[config.mk]
export PLATFORM = asap7
export DESIGN_NAME = ahb_reg_slave
export DESIGN_NICKNAME = d
export VERILOG_FILES = /design/src/rtl/ahb_reg_slave.sv
export SDC_FILE = /design/constraint.sdc
export NUM_CORES = 1
export LEC_CHECK = 0
export BUFFER_PORTS_ARGS = -buffer_cell BUFx4_ASAP7_75t_R
export CAP_MARGIN = 20
export CORE_MARGIN = 1.2
export CORE_UTILIZATION = 30
export CORNER = TC
export DETAILED_ROUTE_END_ITERATION = 16
export GPL_TIMING_DRIVEN = 0
export HOLD_SLACK_MARGIN = 15.0
export REMOVE_ABC_BUFFERS = 1
export SKIP_CTS_REPAIR_TIMING = 1
export SLEW_MARGIN = 40
export SYNTH_ARGS = -nofsm -noshare
export SYNTH_HDL_FRONTEND = slang
export SYNTH_SLANG_ARGS = --single-unit
[constraint.sdc]
# times in ps, capacitances in fF
create_clock -name clock -period 330 [get_ports clock]
set_input_delay 33 -clock clock [delete_from_list [all_inputs] [get_ports clock]]
set_output_delay 33 -clock clock [all_outputs]
set_load 2 [all_outputs]
[src/rtl/ahb_reg_slave.sv]
// ahb_reg_slave: AHB-Lite subordinate that turns single AHB transfers into a
// simple valid/ready register request and a single-cycle response.
// Build option: define AHB_REG_SLAVE_TIMEOUT_EN to abort a WAIT that sees no
// backend response within 255 cycles (ERROR response to the bus).
// Sizes above a word and misaligned transfers are answered with a two-cycle
// ERROR and never reach the backend.

module ahb_reg_slave (
    input  logic        clock,
    input  logic        reset,
    input  logic        auto_in_hready,
    output logic        auto_in_hreadyout,
    input  logic [1:0]  auto_in_htrans,
    input  logic [2:0]  auto_in_hsize,
    input  logic        auto_in_hwrite,
    input  logic [30:0] auto_in_haddr,
    input  logic [31:0] auto_in_hwdata,
    output logic        auto_in_hresp,
    output logic [31:0] auto_in_hrdata,
    output logic        reg_req_valid,
    input  logic        reg_req_ready,
    output logic        reg_req_write,
    output logic [30:0] reg_req_addr,
    output logic [31:0] reg_req_wdata,
    output logic [3:0]  reg_req_mask,
    input  logic        reg_resp_valid,
    input  logic [31:0] reg_resp_rdata,
    input  logic        reg_resp_error
);

    typedef enum logic [2:0] {
        ST_IDLE = 3'd0,
        ST_REQ  = 3'd1,
        ST_WAIT = 3'd2,
        ST_DONE = 3'd3,
        ST_ERR1 = 3'd4,
        ST_ERR2 = 3'd5
    } state_t;

    // Size/alignment legality of an AHB transfer: byte anywhere, halfword on
    // even addresses, word on word boundaries, nothing wider.
    function automatic logic xfer_legal_f(input logic [2:0] size, input logic [1:0] lo);
        logic ok;
        case (size)
            3'd0:    ok = 1'b1;
            3'd1:    ok = (lo[0] == 1'b0);
            3'd2:    ok = (lo == 2'b00);
            default: ok = 1'b0;
        endcase
        return ok;
    endfunction

    // Byte-enable pattern for a (legal) transfer; reads use the same lanes.
    function automatic logic [3:0] byte_mask_f(input logic [2:0] size, input logic [1:0] lo);
        logic [3:0] m;
        case (size)
            3'd0:    m = 4'b0001 << lo;
            3'd1:    m = 4'b0011 << {lo[1], 1'b0};
            3'd2:    m = 4'b1111;
            default: m = 4'b0000;
        endcase
        return m;
    endfunction

    state_t      state_r;
    state_t      next_state_s;
    logic        capture_s;
    logic        legal_s;
    logic        timeout_s;
    logic        hreadyout_r;
    logic        hresp_r;
    logic [31:0] hrdata_r;
    logic        req_valid_r;
    logic        req_write_r;
    logic [30:0] req_addr_r;
    logic [3:0]  req_mask_r;
    logic        unused_s;

    // HTRANS[0] only separates NONSEQ/SEQ and IDLE/BUSY, which are treated alike.
    assign unused_s = auto_in_htrans[0];

    // An address phase is ours only when the bus is ready, we are ready, and the
    // transfer is NONSEQ or SEQ.
    assign capture_s = auto_in_hready & hreadyout_r & auto_in_htrans[1];
    assign legal_s   = xfer_legal_f(auto_in_hsize, auto_in_haddr[1:0]);

`ifdef AHB_REG_SLAVE_TIMEOUT_EN
    logic [7:0] wait_cnt_r;

    // WAIT-cycle counter: held at zero outside WAIT so it starts clean on every
    // WAIT entry, counts one per WAIT cycle.
    always_ff @(posedge clock) begin
        if (reset) begin
            wait_cnt_r <= 8'd0;
        end else if (state_r != ST_WAIT) begin
            wait_cnt_r <= 8'd0;
        end else begin
            wait_cnt_r <= wait_cnt_r + 8'd1;
        end
    end

    // The 255th silent WAIT cycle is the last one: the counter would reach 255
    // on this edge, so the transfer is abandoned instead.
    assign timeout_s = (state_r == ST_WAIT) && (wait_cnt_r == 8'd254);
`else
    assign timeout_s = 1'b0;
`endif

    // Next-state logic of the transfer FSM.
    always_comb begin
        next_state_s = state_r;
        case (state_r)
            ST_IDLE, ST_DONE, ST_ERR2: begin
                if (capture_s) begin
                    if (legal_s) begin
                        next_state_s = ST_REQ;
                    end else begin
                        next_state_s = ST_ERR1;
                    end
                end else begin
                    next_state_s = ST_IDLE;
                end
            end
            ST_REQ: begin
                if (reg_req_ready) begin
                    next_state_s = ST_WAIT;
                end else begin
                    next_state_s = ST_REQ;
                end
            end
            ST_WAIT: begin
                if (reg_resp_valid) begin
                    if (reg_resp_error) begin
                        next_state_s = ST_ERR1;
                    end else begin
                        next_state_s = ST_DONE;
                    end
                end else if (timeout_s) begin
                    next_state_s = ST_ERR1;
                end else begin
                    next_state_s = ST_WAIT;
                end
            end
            ST_ERR1: begin
                next_state_s = ST_ERR2;
            end
            default: begin
                next_state_s = ST_IDLE;
            end
        endcase
    end

    // State register plus bus-facing outputs, all decoded from the next state so
    // that every output comes straight from a flop.
    always_ff @(posedge clock) begin
        if (reset) begin
            state_r     <= ST_IDLE;
            hreadyout_r <= 1'b1;
            hresp_r     <= 1'b0;
            hrdata_r    <= 32'd0;
            req_valid_r <= 1'b0;
        end else begin
            state_r     <= next_state_s;
            hreadyout_r <= (next_state_s == ST_IDLE) || (next_state_s == ST_DONE) ||
                           (next_state_s == ST_ERR2);
            hresp_r     <= (next_state_s == ST_ERR1) || (next_state_s == ST_ERR2);
            req_valid_r <= (next_state_s == ST_REQ);
            // DONE is only reached from WAIT on a good response, so the
            // response data is valid exactly when it is loaded here.
            if ((next_state_s == ST_DONE) && !req_write_r) begin
                hrdata_r <= reg_resp_rdata;
            end else begin
                hrdata_r <= 32'd0;
            end
        end
    end

    // Address-phase capture of direction, word address and byte lanes.
    always_ff @(posedge clock) begin
        if (reset) begin
            req_write_r <= 1'b0;
            req_addr_r  <= 31'd0;
            req_mask_r  <= 4'd0;
        end else if (capture_s) begin
            req_write_r <= auto_in_hwrite;
            req_addr_r  <= {auto_in_haddr[30:2], 2'b00};
            req_mask_r  <= byte_mask_f(auto_in_hsize, auto_in_haddr[1:0]);
        end else begin
            req_write_r <= req_write_r;
            req_addr_r  <= req_addr_r;
            req_mask_r  <= req_mask_r;
        end
    end

    assign auto_in_hreadyout = hreadyout_r;
    assign auto_in_hresp     = hresp_r;
    assign auto_in_hrdata    = hrdata_r;
    assign reg_req_valid     = req_valid_r;
    assign reg_req_write     = req_write_r;
    assign reg_req_addr      = req_addr_r;
    assign reg_req_mask      = req_mask_r;
    // Write data is only valid on the bus during the data phase, which is held
    // open (HREADYOUT low) for the whole request, so it is passed straight through.
    assign reg_req_wdata     = auto_in_hwdata;

endmodule

[asap7_excerpts/config.mk]
# Excerpt of asap7/config.mk
# The design's config.mk overrides what is set with ?=.
export DONT_USE_CELLS          = *x1p*_ASAP7* *xp*_ASAP7*
export DONT_USE_CELLS          += SDF* ICG*
export PLACE_DENSITY ?= 0.60
export MIN_ROUTING_LAYER       ?= M2
export MIN_CLK_ROUTING_LAYER   ?= M4
export MAX_ROUTING_LAYER       ?= M7
[asap7_excerpts/tech.lef]
# Excerpt of asap7/lef/asap7_tech_1x_201209.lef
LAYER M2
  TYPE ROUTING ;
  DIRECTION HORIZONTAL ;
  WIDTH 0.018 ;
  PITCH 0.045 0.036 ;
END M2
LAYER M3
  TYPE ROUTING ;
  DIRECTION VERTICAL ;
  PITCH 0.036 ;
  WIDTH 0.018 ;
END M3
LAYER M4
  TYPE ROUTING ;
  DIRECTION HORIZONTAL ;
  PITCH 0.048 ;
  WIDTH 0.024 ;
END M4
LAYER M5
  TYPE ROUTING ;
  DIRECTION VERTICAL ;
  PITCH 0.048 ;
  WIDTH 0.024 ;
END M5
LAYER M6
  TYPE ROUTING ;
  DIRECTION HORIZONTAL ;
  PITCH 0.064 ;
  WIDTH 0.032 ;
END M6
LAYER M7
  TYPE ROUTING ;
  DIRECTION VERTICAL ;
  PITCH 0.064 ;
  WIDTH 0.032 ;
  TYPE ROUTING ;
  DIRECTION VERTICAL ;
END M7
# Excerpt of asap7/lef/asap7sc7p5t_28_R_1x_220121a.lef
SITE asap7sc7p5t
  CLASS CORE ;
  SIZE 0.054 BY 0.270 ;
END asap7sc7p5t
[asap7_excerpts/setRC.tcl]
# Excerpt of asap7/setRC.tcl
# kohm/um and fF/um, for estimates until the routed wires are extracted.
set_layer_rc -layer M2 -resistance 4.62311E-02 -capacitance 1.84542E-01
set_layer_rc -layer M3 -resistance 3.63251E-02 -capacitance 1.53955E-01
set_layer_rc -layer M4 -resistance 2.03083E-02 -capacitance 1.89434E-01
set_layer_rc -layer M5 -resistance 1.93005E-02 -capacitance 1.71593E-01
set_layer_rc -layer M6 -resistance 1.18619E-02 -capacitance 1.76146E-01
set_layer_rc -layer M7 -resistance 1.25311E-02 -capacitance 1.47030E-01
set_wire_rc -signal -resistance 3.23151E-02 -capacitance 1.73323E-01
set_wire_rc -clock -resistance 5.13971E-02 -capacitance 1.44549E-01
[asap7_excerpts/cells.lib]
/* Parts of the Liberty data used for synthesis and timing (excerpt, values as in the source). It
   holds, for a selection of cell families, the type with the most total area after synthesis (run
   1). Some cells of the worst setup path after layout (run 1) are included. Delay tables are given
   for some arcs of that path, cut to the rows and columns near its slews and loads. The other
   tables are samples, cut to their first index points. Units and nominal conditions, the same in
   each file, are given once. Everything else is left out. */
/* asap7/lib/NLDM/asap7sc7p5t_INVBUF_RVT_TT_nldm_220122.lib.gz */
library (asap7sc7p5t_INVBUF_RVT_TT_nldm_211120) {
  delay_model : table_lookup;
  capacitive_load_unit (1,ff);
  leakage_power_unit : "1pW";
  time_unit : "1ps";
  voltage_unit : "1V";
  nom_temperature : 25;
  nom_voltage : 0.7;
  operating_conditions (PVT_0P7V_25C) {
    process : 1;
    temperature : 25;
    voltage : 0.7;
  }
  lu_table_template (delay_template_7x7_x1) {
    variable_1 : input_net_transition;
    variable_2 : total_output_net_capacitance;
  }
  cell (BUFx2_ASAP7_75t_R) {
    area : 0.0729;
    leakage_power () {
      value : 136.426;
    }
    pin (Y) {
      direction : output;
      function : "A";
    }
    pin (A) {
      direction : input;
      capacitance : 0.534279;
    }
  }
  cell (BUFx6f_ASAP7_75t_R) {
    area : 0.1458;
    pin (Y) {
      direction : output;
      function : "A";
      timing () {
        related_pin : "A";
        timing_sense : positive_unate;
        timing_type : combinational;
        cell_rise (delay_template_7x7_x1) {
          index_1 ("10, 20, 40, 80");
          index_2 ("2.88, 5.76, 11.52");
          values ( \
            "16.4199, 18.8364, 23.095", \
            "19.7255, 22.1322, 26.3731", \
            "24.7103, 27.1907, 31.4782", \
            "31.5073, 34.1041, 38.4662" \
          );
        }
      }
    }
    pin (A) {
      direction : input;
      capacitance : 1.20287;
    }
  }
  cell (INVx1_ASAP7_75t_R) {
    area : 0.04374;
    leakage_power () {
      value : 51.1588;
    }
    pin (Y) {
      direction : output;
      function : "!A";
    }
    pin (A) {
      direction : input;
      capacitance : 0.619928;
    }
  }
}
/* asap7/lib/NLDM/asap7sc7p5t_OA_RVT_TT_nldm_211120.lib.gz */
library (asap7sc7p5t_OA_RVT_TT_nldm_211120) {
  cell (OA211x2_ASAP7_75t_R) {
    area : 0.11664;
    leakage_power () {
      value : 158.446;
    }
    pin (Y) {
      direction : output;
      function : "(A1 * B * C) + (A2 * B * C)";
    }
    pin (A1) {
      direction : input;
      capacitance : 0.488092;
    }
    pin (A2) {
      direction : input;
      capacitance : 0.516908;
    }
    pin (B) {
      direction : input;
      capacitance : 0.393812;
    }
    pin (C) {
      direction : input;
      capacitance : 0.404454;
    }
  }
}
/* asap7/lib/NLDM/asap7sc7p5t_SEQ_RVT_TT_nldm_220123.lib */
library (asap7sc7p5t_SEQ_RVT_TT_nldm_220123) {
  lu_table_template (delay_template_7x7) {
    variable_1 : input_net_transition;
    variable_2 : total_output_net_capacitance;
  }
  power_lut_template (passive_power_template_7x1) {
    variable_1 : input_transition_time;
  }
  cell (DFFHQNx1_ASAP7_75t_R) {
    area : 0.2916;
    leakage_power () {
      value : 229.737;
    }
    pin (QN) {
      direction : output;
      function : "IQN";
      timing () {
        related_pin : "CLK";
        timing_sense : non_unate;
        timing_type : rising_edge;
        cell_rise (delay_template_7x7) {
          index_1 ("20, 40");
          index_2 ("1.44, 2.88, 5.76");
          values ( \
            "56.7494, 64.6866, 77.9935", \
            "62.1524, 70.0953, 83.3979" \
          );
        }
      }
    }
    pin (CLK) {
      direction : input;
      capacitance : 0.474736;
      internal_power () {
        when : "(!D * !QN)";
        fall_power (passive_power_template_7x1) {
          index_1 ("5, 10, 20");
          values ( \
            "0.573837, 0.570405, 0.564506" \
          );
        }
      }
    }
    pin (D) {
      direction : input;
      capacitance : 0.558822;
    }
    ff (IQN,IQNN) {
      clocked_on : "CLK";
      next_state : "!D";
    }
  }
}
/* asap7/lib/NLDM/asap7sc7p5t_SIMPLE_RVT_TT_nldm_211120.lib.gz */
library (asap7sc7p5t_SIMPLE_RVT_TT_nldm_211120) {
  lu_table_template (delay_template_7x7_x1) {
    variable_1 : input_net_transition;
    variable_2 : total_output_net_capacitance;
  }
  cell (AND2x2_ASAP7_75t_R) {
    area : 0.08748;
    leakage_power () {
      value : 149.786;
    }
    pin (Y) {
      direction : output;
      function : "(A * B)";
      timing () {
        related_pin : "B";
        timing_sense : positive_unate;
        timing_type : combinational;
        cell_rise (delay_template_7x7_x1) {
          index_1 ("10, 20");
          index_2 ("1.44, 2.88, 5.76");
          values ( \
            "21.042, 24.6474, 30.9179", \
            "24.0901, 27.6689, 33.958" \
          );
        }
      }
    }
    pin (A) {
      direction : input;
      capacitance : 0.483326;
    }
    pin (B) {
      direction : input;
      capacitance : 0.526322;
    }
  }
  cell (OR5x1_ASAP7_75t_R) {
    area : 0.11664;
    pin (Y) {
      direction : output;
      function : "(A) + (B) + (C) + (D) + (E)";
      timing () {
        related_pin : "B";
        timing_sense : positive_unate;
        timing_type : combinational;
        cell_fall (delay_template_7x7_x1) {
          index_1 ("20, 40");
          index_2 ("2.88, 5.76, 11.52");
          values ( \
            "55.2629, 67.1346, 87.6673", \
            "59.5825, 71.4489, 92.0036" \
          );
        }
      }
    }
    pin (A) {
      direction : input;
      capacitance : 0.516661;
    }
    pin (B) {
      direction : input;
      capacitance : 0.469667;
    }
    pin (C) {
      direction : input;
      capacitance : 0.468006;
    }
    pin (D) {
      direction : input;
      capacitance : 0.468636;
    }
    pin (E) {
      direction : input;
      capacitance : 0.505944;
    }
  }
}
# --- Yosys cells after proc, flatten, opt, wreduce, memory -nomap -nowiden ---
# Cells that the tools add are included.
word_totals:
  elab_cells: 44
  inputBits: 107
  ff_bits: 72
  output_inout_bits: 103
classes:
  bitwise: 4
  n_reduce_logical: 11
  mux: 8
  shift: 2
  eq_ne: 11
ops:
  columns: ["operator", "n"]
  rows:
  - ["$eq A3 B2 Y1 const B", 4]
  - ["$eq A3 B3 Y1 const B", 4]
  - ["$mux W3", 4]
  - ["$pmux W3 S4", 1]
  - ["$pmux W4 S3", 1]
  - ["$eq A3 B1 Y1 const B", 3]
  - ["$logic_not A3 Y1", 3]
  - ["$shl A1 B2 Y4 const A", 1]
  - ["$shl A2 B2 Y4 const A", 1]
  - ["$logic_or A1 B1 Y1", 3]
  - ["$pmux W1 S3", 1]
  - ["$reduce_or A3 Y1", 1]
  - ["$and A1 B1 Y1", 2]
  - ["$logic_not A2 Y1", 1]
  - ["$mux W2", 1]
  - ["$not A1 Y1", 2]
  - ["$reduce_or A2 Y1", 1]
  - ["$logic_and A1 B1 Y1", 1]
  - ["$logic_not A1 Y1", 1]

# --- Depth between registers and ports, before layout ---
# Gate-level depths: netlist (run 1).
logic_depth:
  ltp_word: 9
  ltp_mapped: 6
  depth_no_buf: 6

# --- Worst setup path after synthesis (run 1) ---
# No wires, ideal clock.
synth_path:
  kind: "reg2reg"
  from: "register state_r[1]"
  to: "register hreadyout_r, in the netlist auto_in_hreadyout"
  required_ps: 309.1
  arrival_ps: 220.9
  setup_ps: 20.9
  stages_incl_launch_ff: 7
  synth_period_minus_slack_ps: 241.8
  setup_slack_ps: 88.2
  path_cell_list: "DFFHQNx1 > INVx1 > OA211x2 > OR2x2 > AND2x2 > OA211x2 > OAI21x1"
synth_via:
  elab_chain_cells: 6
synth_rtl:
  columns: ["item", "line_no", "source"]
  rows:
  - ["from (decl)", "65", "state_t state_r;"]
  - ["from (signal assigned)", "163", "state_r <= next_state_s;"]
  - ["$eq A3 B2 Y1, or another cell as far along", "112", "case (state_r)"]
  - ["$reduce_or A3 Y1", "112", null]
  - ["$pmux W3 S4 (*)", "112", null]
  - ["$eq A3 B2 Y1 / $logic_not A3 Y1 (equally long branches)", "164", "hreadyout_r <= (next_state_s == ST_IDLE) || (next_state_s == ST_DONE) ||"]
  - ["$logic_or A1 B1 Y1", "164", null]
  - ["$logic_or A1 B1 Y1 (*)", "164", null]
  - ["to (signal assigned)", "164", null]
  - ["to (decl)", "70", "logic hreadyout_r;"]
# Mark *: on every way between the ends. The rest lies on a longest branch, timed or not.
# A chain may end at the register's enable or synchronous reset.

# --- Worst setup path after layout (run 1) ---
layout_path:
  from: "register state_r[0]"
  to: "register hrdata_r[26], in the netlist auto_in_hrdata[26]"
layout_via:
  elab_chain_cells: 7
layout_rtl:
  columns: ["item", "line_no", "source"]
  rows:
  - ["$eq A3 B2 Y1, or another cell as far along", "112", null]
  - ["$reduce_or A3 Y1", "112", null]
  - ["$pmux W3 S4 (*)", "112", null]
  - ["$eq A3 B2 Y1 (*)", "170", "if ((next_state_s == ST_DONE) && !req_write_r) begin"]
  - ["$logic_and A1 B1 Y1 (*)", "170", null]
  - ["$not A1 Y1 (no source line) (*)", null, null]
  - ["$reduce_or A2 Y1 (no source line) (*)", null, null]
  - ["to (signal assigned)", "171", "hrdata_r <= reg_resp_rdata;"]
  - ["to (decl)", "72", "logic [31:0] hrdata_r;"]
# Marked as above.

# --- The excerpt's cells in the synthesized netlist (run 1) ---
synth_cell_usage:
  columns: ["cell_type", "n", "area_um2"]
  rows:
  - ["DFFHQNx1", 71, 20.704]
  - ["OA211x2", 36, 4.199]
  - ["BUFx2", 48, 3.499]
  - ["INVx1", 76, 3.324]
  - ["AND2x2", 35, 3.062]
  - ["OR5x1", 1, 0.117]
  - ["other types (21)", 69, 6.751]
  - ["all cells", 336, 41.655]

# --- Cell delays on the worst setup path of the routed design (run 1) ---
# Loads are pin plus wire capacitance. Wire resistance can move a delay away from a plain table lookup.
layout_launch:
  kind: "reg2reg"
  launch_clk_at_ps: 62.3
layout_arcs:
  columns: ["cell_type", "pins", "edge_in_out", "wire_delay_in_ps", "input_slew_ps", "load_cap_fF", "cell_delay_ps", "out_arrival_ps"]
  rows:
  - ["DFFHQNx1", "CLK -> QN", "rise -> rise", 0.0, 24.5, 4.36, 72.4, 134.7]
  - ["INVx1", "A -> Y", "rise -> fall", 0.8, 51.5, 2.59, 25.4, 160.9]
  - ["OR5x1", "B -> Y", "fall -> fall", 0.2, 29.5, 3.10, 58.0, 219.0]
  - ["NOR3x1", "C -> Y", "fall -> rise", 0.5, 34.3, 6.20, 40.3, 259.8]
  - ["BUFx6f", "A -> Y", "rise -> rise", 0.5, 63.5, 6.80, 31.7, 292.0]
  - ["BUFx6f", "A -> Y", "rise -> rise", 0.7, 16.5, 5.89, 20.8, 313.5]
  - ["BUFx6f", "A -> Y", "rise -> rise", 0.5, 13.4, 7.09, 20.3, 334.2]
  - ["AND2x2", "B -> Y", "rise -> rise", 1.7, 16.3, 0.69, 21.1, 356.9]
layout_capture:
  arrival_ps: 357.0
  required_ps: 381.7
  setup_slack_ps: 24.7

==> metrics.yaml, run 1 <==
die:
  ios: 210
  start_util_pct: 30.6
  die-area_um2: 201
  coreArea_um2: 136
  num_rows: 43
  die_w_um: 14.2
  die_y_um: 14.2
cts:
  cts-htree-levels: 3
  clock-sinks: 71
  cts_buffer_depth: 2
  root_buffer: "BUFx4"
  cts_buffers: 9
  clk_pin_slew_ps: 25
  clk_latency_ps: 63
  cts_tree: "built"
synth:
  ys.warnings.count: 1
  ys_dominant_reg_cell: "DFFHQNx1"
  yosysUniqueCellTypes: 27
  syn_avg_cell_area_um2: 0.124
  synthAdderAreaFrac_pct: 0.315
  synth_compound_area_share_pct: 15.2
  synth_comb_area_leader: "simple AND/OR/NAND/NOR gates"
  synth-xor-area-share_pct: 0.385
  synthCells: 336
  synth_simple_gate_area_share_pct: 17.8
  synth_top_area_cell: "DFFHQNx1"
  postSynth.asyncResetShare_pct: 0
  ys_top_cells_by_area: "DFFHQNx1, OA211x2, BUFx2"
  synth-seq-cells: 71
  seq_area_frac_synth_pct: 49.7
  synth_top_area_share_pct: 49.7
  synth.cell_area_um2: 41.7
timing:
  slew_viol_final: 0
  worst_pin_slew_ps: 116
  fmaxAchievable_ghz: 3.28
  fin_skew_ps: 3.99
  setup-tns-final_ps: 0
  finalHoldViolCount: 0
  final.period_utilization_pct: 92.5
  period_needed_ps: 305
  slew_headroom_pct: 63.6
  setup_viol: 0
  rsz0062_at_grt: "false"
pwr:
  leakagePower_nw: 68.7
  ir_drop_mv: 3.63
  p_per_area_mw_per_mm2: 10100
routing:
  m3_length_um: 439
  postRouteAntennaNets: 0
  dr.pass1.iters: 3
  drc_errors: 0
  routedWlPerCell_um: 1.79
  wirelength_m2_um: 377
  m4_length_um: 114
  vias: 3443
  via_per_inst: 5.41
  drtIter0Drc: 37
  wl_um: 1140
worst_setup_path:
  cpPeakStageDelay_ps: 72
  crit_path_end_kind: "register"
  required_ps: 382
  r2r-end: "auto_in_hrdata[26]"
  reg2reg_from: "state_r[0]"
  crit_top_cell: "BUFx6f"
  worstPathMaxFanout: 10
  crit_type: "reg -> reg"
  rr_worst_depth: 7
  crit_chain: "INVx1 > OR5x1 > NOR3x1 > BUFx6f > BUFx6f > BUFx6f > AND2x2"
  critPathSlowestCell: "DFFHQNx1"
  reg2reg_slack_ps: 25
  crit_path_start_kind: "register"
  arrival_ps: 357
final_layout:
  stdcell_area_um2: 66.0
  drive_gt1_share_pct: 63.1
  diodes: 0
  fin_nets: 652
  num-fill-cells: 633
  areaGrowthSynthToFinish_pct: 58.5
  mostFrequentLayoutCells: "BUFx4, BUFx2, INVx1"
  final_common_cell: "BUFx4"
placement:
  gp_congestion: 0.527
  dp_hpwl_um: 866
  numPortBuffers: 142
  placed_area_um2: 56.4
global_route:
  grt_max_degree: 38
  grt-ovfl-total: 0
  grtUsageTotal_pct: 6.36
  grt_pass1_wl_um: 1560
  grt_pass1_vias: 3145
worst_hold_path:
  hold_class: "in -> reg"
  hold_path_end: "reg_req_addr[23]"
  hold_start: "auto_in_haddr[23]"
  holdPathStages: 3
flow_run:
  drv_cap: 0
status:
  status: "completed"
-- metal layers --
| metal | up-vias | GRT usage (%) | part of all wire [%] |
|---|---|---|---|
| M2 | 1633 | 11.3 | 33 |
| M1 | 1411 | - | - |
| M7 | - | 0 | 0 |
| M5 | 28 | 4.72 | 12 |
| M6 | 6 | 3.84 | 5.6 |
| M3 | 210 | 9.66 | 39 |
| M4 | 155 | 4.21 | 10 |
-- power breakdown --
| part | switching, mW | internal [mW] | total [mW] |
|---|---|---|---|
| sequential | 0.0109 | 0.275 | 0.286 |
| clock | 0.0996 | 0.147 | 0.247 |
| combinational | 0.0509 | 0.0862 | 0.137 |
| total | 0.161 | 0.508 | 0.670 |
-- cell families (layout without fill, tap and decap cells) --
group	count (synthesis)	in the layout
xor+xnor	1	1
simple gates	83	83
buf+inv	125	338
fa+ha+maj	1	1
compound gates	54	54
other cells	1	2
flops	71	71
-- synth_stat cells (2+ instances only) --
| library cell | instances |
|---|---|
| OR2x2 | 2 |
| INVx1 | 76 |
| NAND2x1 | 35 |
| DFFHQNx1 | 71 |
| NOR2x1 | 2 |
| BUFx2 | 48 |
| OA211x2 | 36 |
| OA21x2 | 8 |
| AO21x1 | 3 |
| AND3x1 | 3 |
| AND2x2 | 35 |
| AOI21x1 | 2 |
-- per-stage QoR --
stage	hold slack (ps)	utilization (%)	setup slack (ps)	total power, mW	std cells
after floorplan	27.7	-	49.5	0.357	289
after global placement	54.8	40.6	13.9	0.411	517
after detailed placement	56.4	41.4	27.1	0.414	523
after CTS	-15.5	43.3	26.0	0.656	539
after global routing	18.4	48.5	15.1	0.690	636
final	23.6	48.5	24.7	0.670	636
-- sequential cells by signal (all words and copies together), names as in the netlist --
register,cells
auto_in_hrdata,32
reg_req_addr,29
reg_req_mask,4
state_r,3
auto_in_hreadyout,1
reg_req_valid,1
reg_req_write,1
-- cell type report --
| type | instances | area (µm²) | share of cell area (%) |
|---|---|---|---|
| tie | 2 | 0.0875 | 0.133 |
| tap | 86 | 2.51 | 3.80 |
| inverter | 77 | 3.40 | 5.15 |
| multi-input combinational | 139 | 14.0 | 21.2 |
| clock inverter | 3 | 0.292 | 0.442 |
| sequential | 71 | 20.7 | 31.4 |
| clock buffer | 13 | 2.30 | 3.49 |
| timing repair buffer | 245 | 22.7 | 34.4 |
-- how the worst max path moves through the flow --
stage | depth (start not counted) | slack [ps] | startpoint | to
after global placement | 4 | 14 | state_r[0] | auto_in_hrdata[8]
after floorplan | 4 | 50 | state_r[0] | auto_in_hrdata[0]
after CTS | 7 | 26 | state_r[0] | auto_in_hrdata[10]
final | 7 | 25 | state_r[0] | auto_in_hrdata[26]
after global routing | 7 | 15 | state_r[0] | auto_in_hrdata[26]
after detailed placement | 7 | 27 | state_r[0] | auto_in_hrdata[10]
-- critical path, delay by kind of cell, from the launching register on --
kind                   cells  cell delay [ps]
AND/OR/NAND/NOR            3              119
flip-flops                 1               72
buffers and inverters      4               98
(Power assumes the default switching activity.)
==> inputs of run 2 (changes only) <==
CORE_ASPECT_RATIO = 0.6   (was unset)
==> run 2 against run 1 <==
Effect of this change:
- wire length decreased by 3.5%
- clock-buffer cell count decreased by 4
- clock skew shrank 0.45 ps
- sequential share of layout area rose by 0.83 points
- sequential power hardly changed
- register-to-register slack improved by 9 ps
- hold slack got worse by 0.14 ps
- global-route usage shrank 0.48 points
- maximum frequency is 2.9% higher
- cell area down 2.6%
- total power is 13% lower
- non-clock buffer count is the same
- critical path type unchanged
- critical endpoint is now auto_in_hrdata[2]
==> metrics.yaml, run 2 (synthesis gave the netlist of run 1 again) <==
status:
  status: "completed"
die:
  ios: 210  # unchanged
  die_w_um: 17.6  # +24%
  die-area_um2: 203  # +0.92%
  coreArea_um2: 135  # -0.98%
  start_util_pct: 30.9  # +0.30 points
  num_rows: 33  # -23%
  die_y_um: 11.5  # -19%
pwr:
  p_per_area_mw_per_mm2: 9020  # -11%
  power_mw: 0.580  # -13%
  ir_drop_mv: 2.39  # -34%
  leakagePower_nw: 66.6  # -3.1%
routing:
  drtIter0Drc: 55  # +49%
  drc_errors: 0  # unchanged
  dr.pass1.iters: 3  # unchanged
  routedWlPerCell_um: 1.78  # -0.38%
  via_per_inst: 5.49  # +1.5%
  vias: 3384  # -1.7%
  postRouteAntennaNets: 0  # unchanged
  wl_um: 1100  # -3.5%
timing:
  finalWorstSetupSlack_ps: 33.2  # +8.50 ps
  final.period_utilization_pct: 89.9  # -2.6 points
  slew_headroom_pct: 61.6  # -2.0 points
  rsz0062_at_grt: "false"
  setup_viol: 0  # unchanged
  period_needed_ps: 297  # -8.50 ps
  fin_skew_ps: 3.55  # -0.446 ps
  worst_pin_slew_ps: 123  # +6.33 ps
  holdWs_ps: 23.5  # -0.135 ps
  slew_viol_final: 0  # unchanged
  setup-tns-final_ps: 0  # unchanged
  fmaxAchievable_ghz: 3.37  # +2.9%
  finalHoldViolCount: 0  # unchanged
global_route:
  grtUsageTotal_pct: 5.88  # -0.48 points
  grt_pass1_wl_um: 1480  # -4.9%
  grt-ovfl-total: 0  # unchanged
  grt_pass1_vias: 2818  # -10%
  grt_max_degree: 38  # unchanged
final_layout:
  final_common_cell: "BUFx4"
  largest_reg_flops: 32  # unchanged
  areaGrowthSynthToFinish_pct: 54.4
  fin_nets: 652  # unchanged
  diodes: 0  # unchanged
  drive_gt1_share_pct: 63.1  # unchanged
  mostFrequentLayoutCells: "BUFx4, BUFx2, INVx1"
  post-route-util_pct: 47.7  # -0.79 points
worst_setup_path:
  crit_path_end_kind: "register"
  critPathSlowestCell: "DFFHQNx1"
  cp.buffers_inverters: 3  # -1
  crit_start: "state_r[0]"
  worstPathMaxFanout: 13  # +3
  arrival_ps: 349  # -9 ps
  critPathTopFamily: "simple AND/OR/NAND/NOR gates"
  required_ps: 382  # about the same
  crit_top_cell: "BUFx6f"
  reg2reg_from: "state_r[0]"
  cpPeakStageDelay_ps: 71  # about the same
  crit_chain: "INVx1 > OR5x1 > NOR3x1 > BUFx6f > BUFx6f > AND2x2"
  crit_path_start_kind: "register"
  crit_type: "reg -> reg"
worst_hold_path:
  hold_start: "auto_in_haddr[11]"
  hold_class: "in -> reg"
cts:
  cts_buffer_depth: 2  # unchanged
  cts_buffers: 9  # unchanged
  clk_pin_slew_ps: 25  # about the same
  clock-sinks: 71  # unchanged
  cts_tree: "built"
  root_buffer: "BUFx4"
  cts-htree-levels: 3  # unchanged
  clk_latency_ps: 63  # about the same
placement:
  post-place-ws_ps: 35.7  # +8.57 ps
  dp_hpwl_um: 811  # -6.3%
  numPortBuffers: 142  # unchanged
  gp_congestion: 0.514  # -2.5%
flow_run:
  drv_cap: 0  # unchanged
## run 2: cell count changes in the layout (fill, tap and decap cells not counted)
cell,delta
INVx3,+4
BUFx24,-3
BUFx10,+1
BUFx12,-1
BUFx2,-1
## run 2: metal layers
metal  up-vias  wire, µm  track usage (%)
M7           -         0                0
M6           2        41             2.32
M5          38       115             3.81
M4         139       137             4.44
M3         195       408             8.26
M2        1599       395             11.9
M1        1411         -                -
## run 2: area by class of cell
type                    instances  area, µm²
clock buffers                   9      0.919
clock inverters                 7      0.583
fillers                       650       70.4
inverters                      77       3.40
multi-input cells             139       14.0
flip-flops and latches         71       20.7
well taps                      66       1.92
tie cells                       2     0.0875
repair buffers                245       22.7
## run 2: stage by stage
step,instance area [µm²],std cells
4_1_cts,57.2,519
3_5_place_dp,55.7,503
6_report,64.3,616
2_1_floorplan,38.2,289
3_3_place_gp,54.6,497
5_1_grt,64.3,616
## run 2: final timing paths
check	endpoint	slack [ps]	cells past startpoint
setup / recovery	auto_in_hrdata[2]	33	6
hold / removal	reg_req_addr[11]	24	3
setup reg to reg	auto_in_hrdata[2]	33	6
hold reg to reg	state_r[1]	73	1
## run 2: worst register-to-register path: cells and delay by family (launching register included)
kind	cells	stage delay [ps]
simple gates	3	129
buf+inv	3	86
flops	1	71
## run 2: power breakdown
part | internal, mW | switching (mW)
Clock | 0.0592 | 0.0978
Combinational | 0.0866 | 0.0512
Sequential | 0.275 | 0.0108
==> inputs of run 3 (changes only) <==
GPL_TIMING_DRIVEN = 1   (was 0)
PLACE_DENSITY = 0.61   (was unset)
==> run 3 against run 2 <==
Effect of this change:
- sequential cell count unchanged
- clock skew fell by 0.064 ps
- combinational power hardly changed
- cell count fell by 0.49%
- cell area rose by 0.48%
- clock power increased by 52%
- hold slack got worse by 0.40 ps
- total power rose by 13%
- critical endpoint is now auto_in_hrdata[31]
- largest power group unchanged
- sequential power about the same
- non-clock buffer count decreased by 3
- die area is the same
- wire length is 0.91% lower
==> metrics.yaml, run 3 (synthesis gave the netlist of run 1 again) <==
pwr:
  ir_drop_mv: 2.73  # +14%
  power_frac_clock_pct: 36.2  # +9.1 points
  p_int_mw: 0.498  # +18%
  switchingPower_mw: 0.160  # +0.16%
  pwr-share-comb_pct: 20.5  # -3.3 points
  p_seq_share_pct: 43.4  # -5.8 points
  power_mw: 0.658  # +13%
  leakagePower_nw: 66.7  # about the same
  p_per_area_mw_per_mm2: 10200  # +13%
  swShare_pct: 24.3  # -3.2 points
timing:
  period_needed_ps: 268  # -28.5 ps
  setup-tns-final_ps: 0  # unchanged
  slew_headroom_pct: 73.6  # +12 points
  holdWs_ps: 23.1  # -0.400 ps
  slew_viol_final: 0  # unchanged
  finalHoldViolCount: 0  # unchanged
  fmaxAchievable_ghz: 3.73  # +11%
  rsz0062_at_grt: "false"
  fin_skew_ps: 3.48  # -0.0644 ps
  worst_pin_slew_ps: 84.5  # -38.3 ps
  final.period_utilization_pct: 81.3  # -8.7 points
  setup_viol: 0  # unchanged
final_layout:
  areaGrowthSynthToFinish_pct: 55.1
  post-route-util_pct: 48.0  # +0.23 points
  num-fill-cells: 656  # +0.92%
  mostFrequentLayoutCells: "BUFx4, BUFx2, INVx1"
  largest_reg_flops: 32  # unchanged
  diodes: 0  # unchanged
  final_common_cell: "BUFx4"
  drive_gt1_share_pct: 62.7  # -0.39 points
  fin_nets: 649  # -0.46%
die:
  coreArea_um2: 135  # unchanged
  start_util_pct: 30.9  # unchanged
  num_rows: 33  # unchanged
  die-area_um2: 203  # unchanged
  die_w_um: 17.6  # unchanged
  die_y_um: 11.5  # unchanged
  ios: 210  # unchanged
worst_setup_path:
  rr_worst_depth: 5  # -1
  required_ps: 382  # about the same
  r2r-end: "auto_in_hrdata[31]"
  critPathSlowestCell: "DFFHQNx1"
  worstPathMaxFanout: 32  # +19
  reg2reg_slack_ps: 62  # +29 ps
  reg2reg_from: "state_r[0]"
  arrival_ps: 320  # -28 ps
  crit_start: "state_r[0]"
  crit_type: "reg -> reg"
  cpPeakStageDelay_ps: 71  # about the same
  cp-endpoint: "auto_in_hrdata[31]"
  crit_chain: "INVx1 > OR5x1 > NOR3x1 > BUFx3 > AND2x2"
  crit_path_end_kind: "register"
  crit_path_start_kind: "register"
cts:
  cts_buffers: 9  # unchanged
  cts_buffer_depth: 2  # unchanged
  cts-htree-levels: 3  # unchanged
  cts_tree: "built"
  root_buffer: "BUFx4"
  clock-sinks: 71  # unchanged
  clk_latency_ps: 63  # about the same
  clk_pin_slew_ps: 24  # about the same
flow_run:
  drv_cap: 0  # unchanged
global_route:
  grt_pass1_vias: 2813  # -0.18%
  grt-ovfl-total: 0  # unchanged
  grt_max_degree: 63  # +66%
  grt_pass1_wl_um: 1460  # -1.7%
  grtUsageTotal_pct: 5.76  # -0.12 points
routing:
  dr.pass1.iters: 2  # -1
  m4_length_um: 135  # -1.5%
  via_per_inst: 5.51  # +0.22%
  wl_um: 1090  # -0.91%
  wirelength_m2_um: 381  # -3.5%
  vias: 3375  # -0.27%
  m3_length_um: 409  # +0.25%
  drtIter0Drc: 43  # -22%
  postRouteAntennaNets: 0  # unchanged
  drc_errors: 0  # unchanged
  routedWlPerCell_um: 1.77  # -0.43%
placement:
  numPortBuffers: 142  # unchanged
  dp_hpwl_um: 796  # -1.8%
  gp_congestion: 0.519  # +0.86%
status:
  status: "completed"
worst_hold_path:
  hold_class: "in -> reg"
  hold_start: "auto_in_haddr[11]"
[run 3: cell count changes in the layout (fill, tap and decap cells not counted)]
cell | before | now
INVx3 | 5 | 1
BUFx24 | 0 | 2
BUFx6f | 3 | 1
BUFx10 | 2 | 3
BUFx12f | 1 | 0
BUFx3 | 0 | 1
INVx1 | 75 | 76
INVx2 | 2 | 1
[run 3: metal layers]
layer,track usage [%],vias up,share of wire (%)
M4,4.11,138,12
M7,0,-,0
M2,11.5,1570,35
M1,-,1405,-
M3,8.45,222,38
M5,3.39,34,10
M6,2.82,6,4.7
[run 3: per-stage QoR]
step	setup slack, ps	area [µm²]	std cells
2_1_floorplan	49.5	38.2	289
3_3_place_gp	66.2	55.1	500
3_5_place_dp	61.7	55.1	500
4_1_cts	63.7	57.5	516
5_1_grt	51.3	64.6	613
6_report	61.8	64.6	613
[run 3: worst min path at each step]
stage                       end  slack (ps)  cells after the start
2_1_floorplan        state_r[0]          28                      1
3_3_place_gp         state_r[0]          55                      2
3_5_place_dp         state_r[0]          56                      2
4_1_cts              state_r[0]         -16                      2
5_1_grt        reg_req_addr[19]          18                      3
6_report       reg_req_addr[11]          23                      3
[run 3: critical path: cells and delay by family (launching register included)]
family | cells | cell delay [ps]
simple gates | 3 | 108
flops | 1 | 71
buf+inv | 2 | 68
[run 3: power groups by stage]
stage	logic, mW	clock network [mW]	registers (mW)
after global routing	0.141	0.250	0.286
after detailed placement	0.115	0	0.296
after CTS	0.116	0.242	0.285
final	0.135	0.238	0.285
after floorplan	0.0617	0	0.295
after global placement	0.115	0	0.296
[run 3: final cells by class]
cell class	instances	area (µm²)	area share [%]
Timing Repair Buffer	242	22.0	34.0
Sequential cell	71	20.7	32.0
Multi-Input combinational cell	139	14.0	21.7
Inverter	77	3.38	5.23
Clock buffer	13	2.20	3.41
Tap cell	66	1.92	2.98
Clock inverter	3	0.292	0.451
Tie cell	2	0.0875	0.135
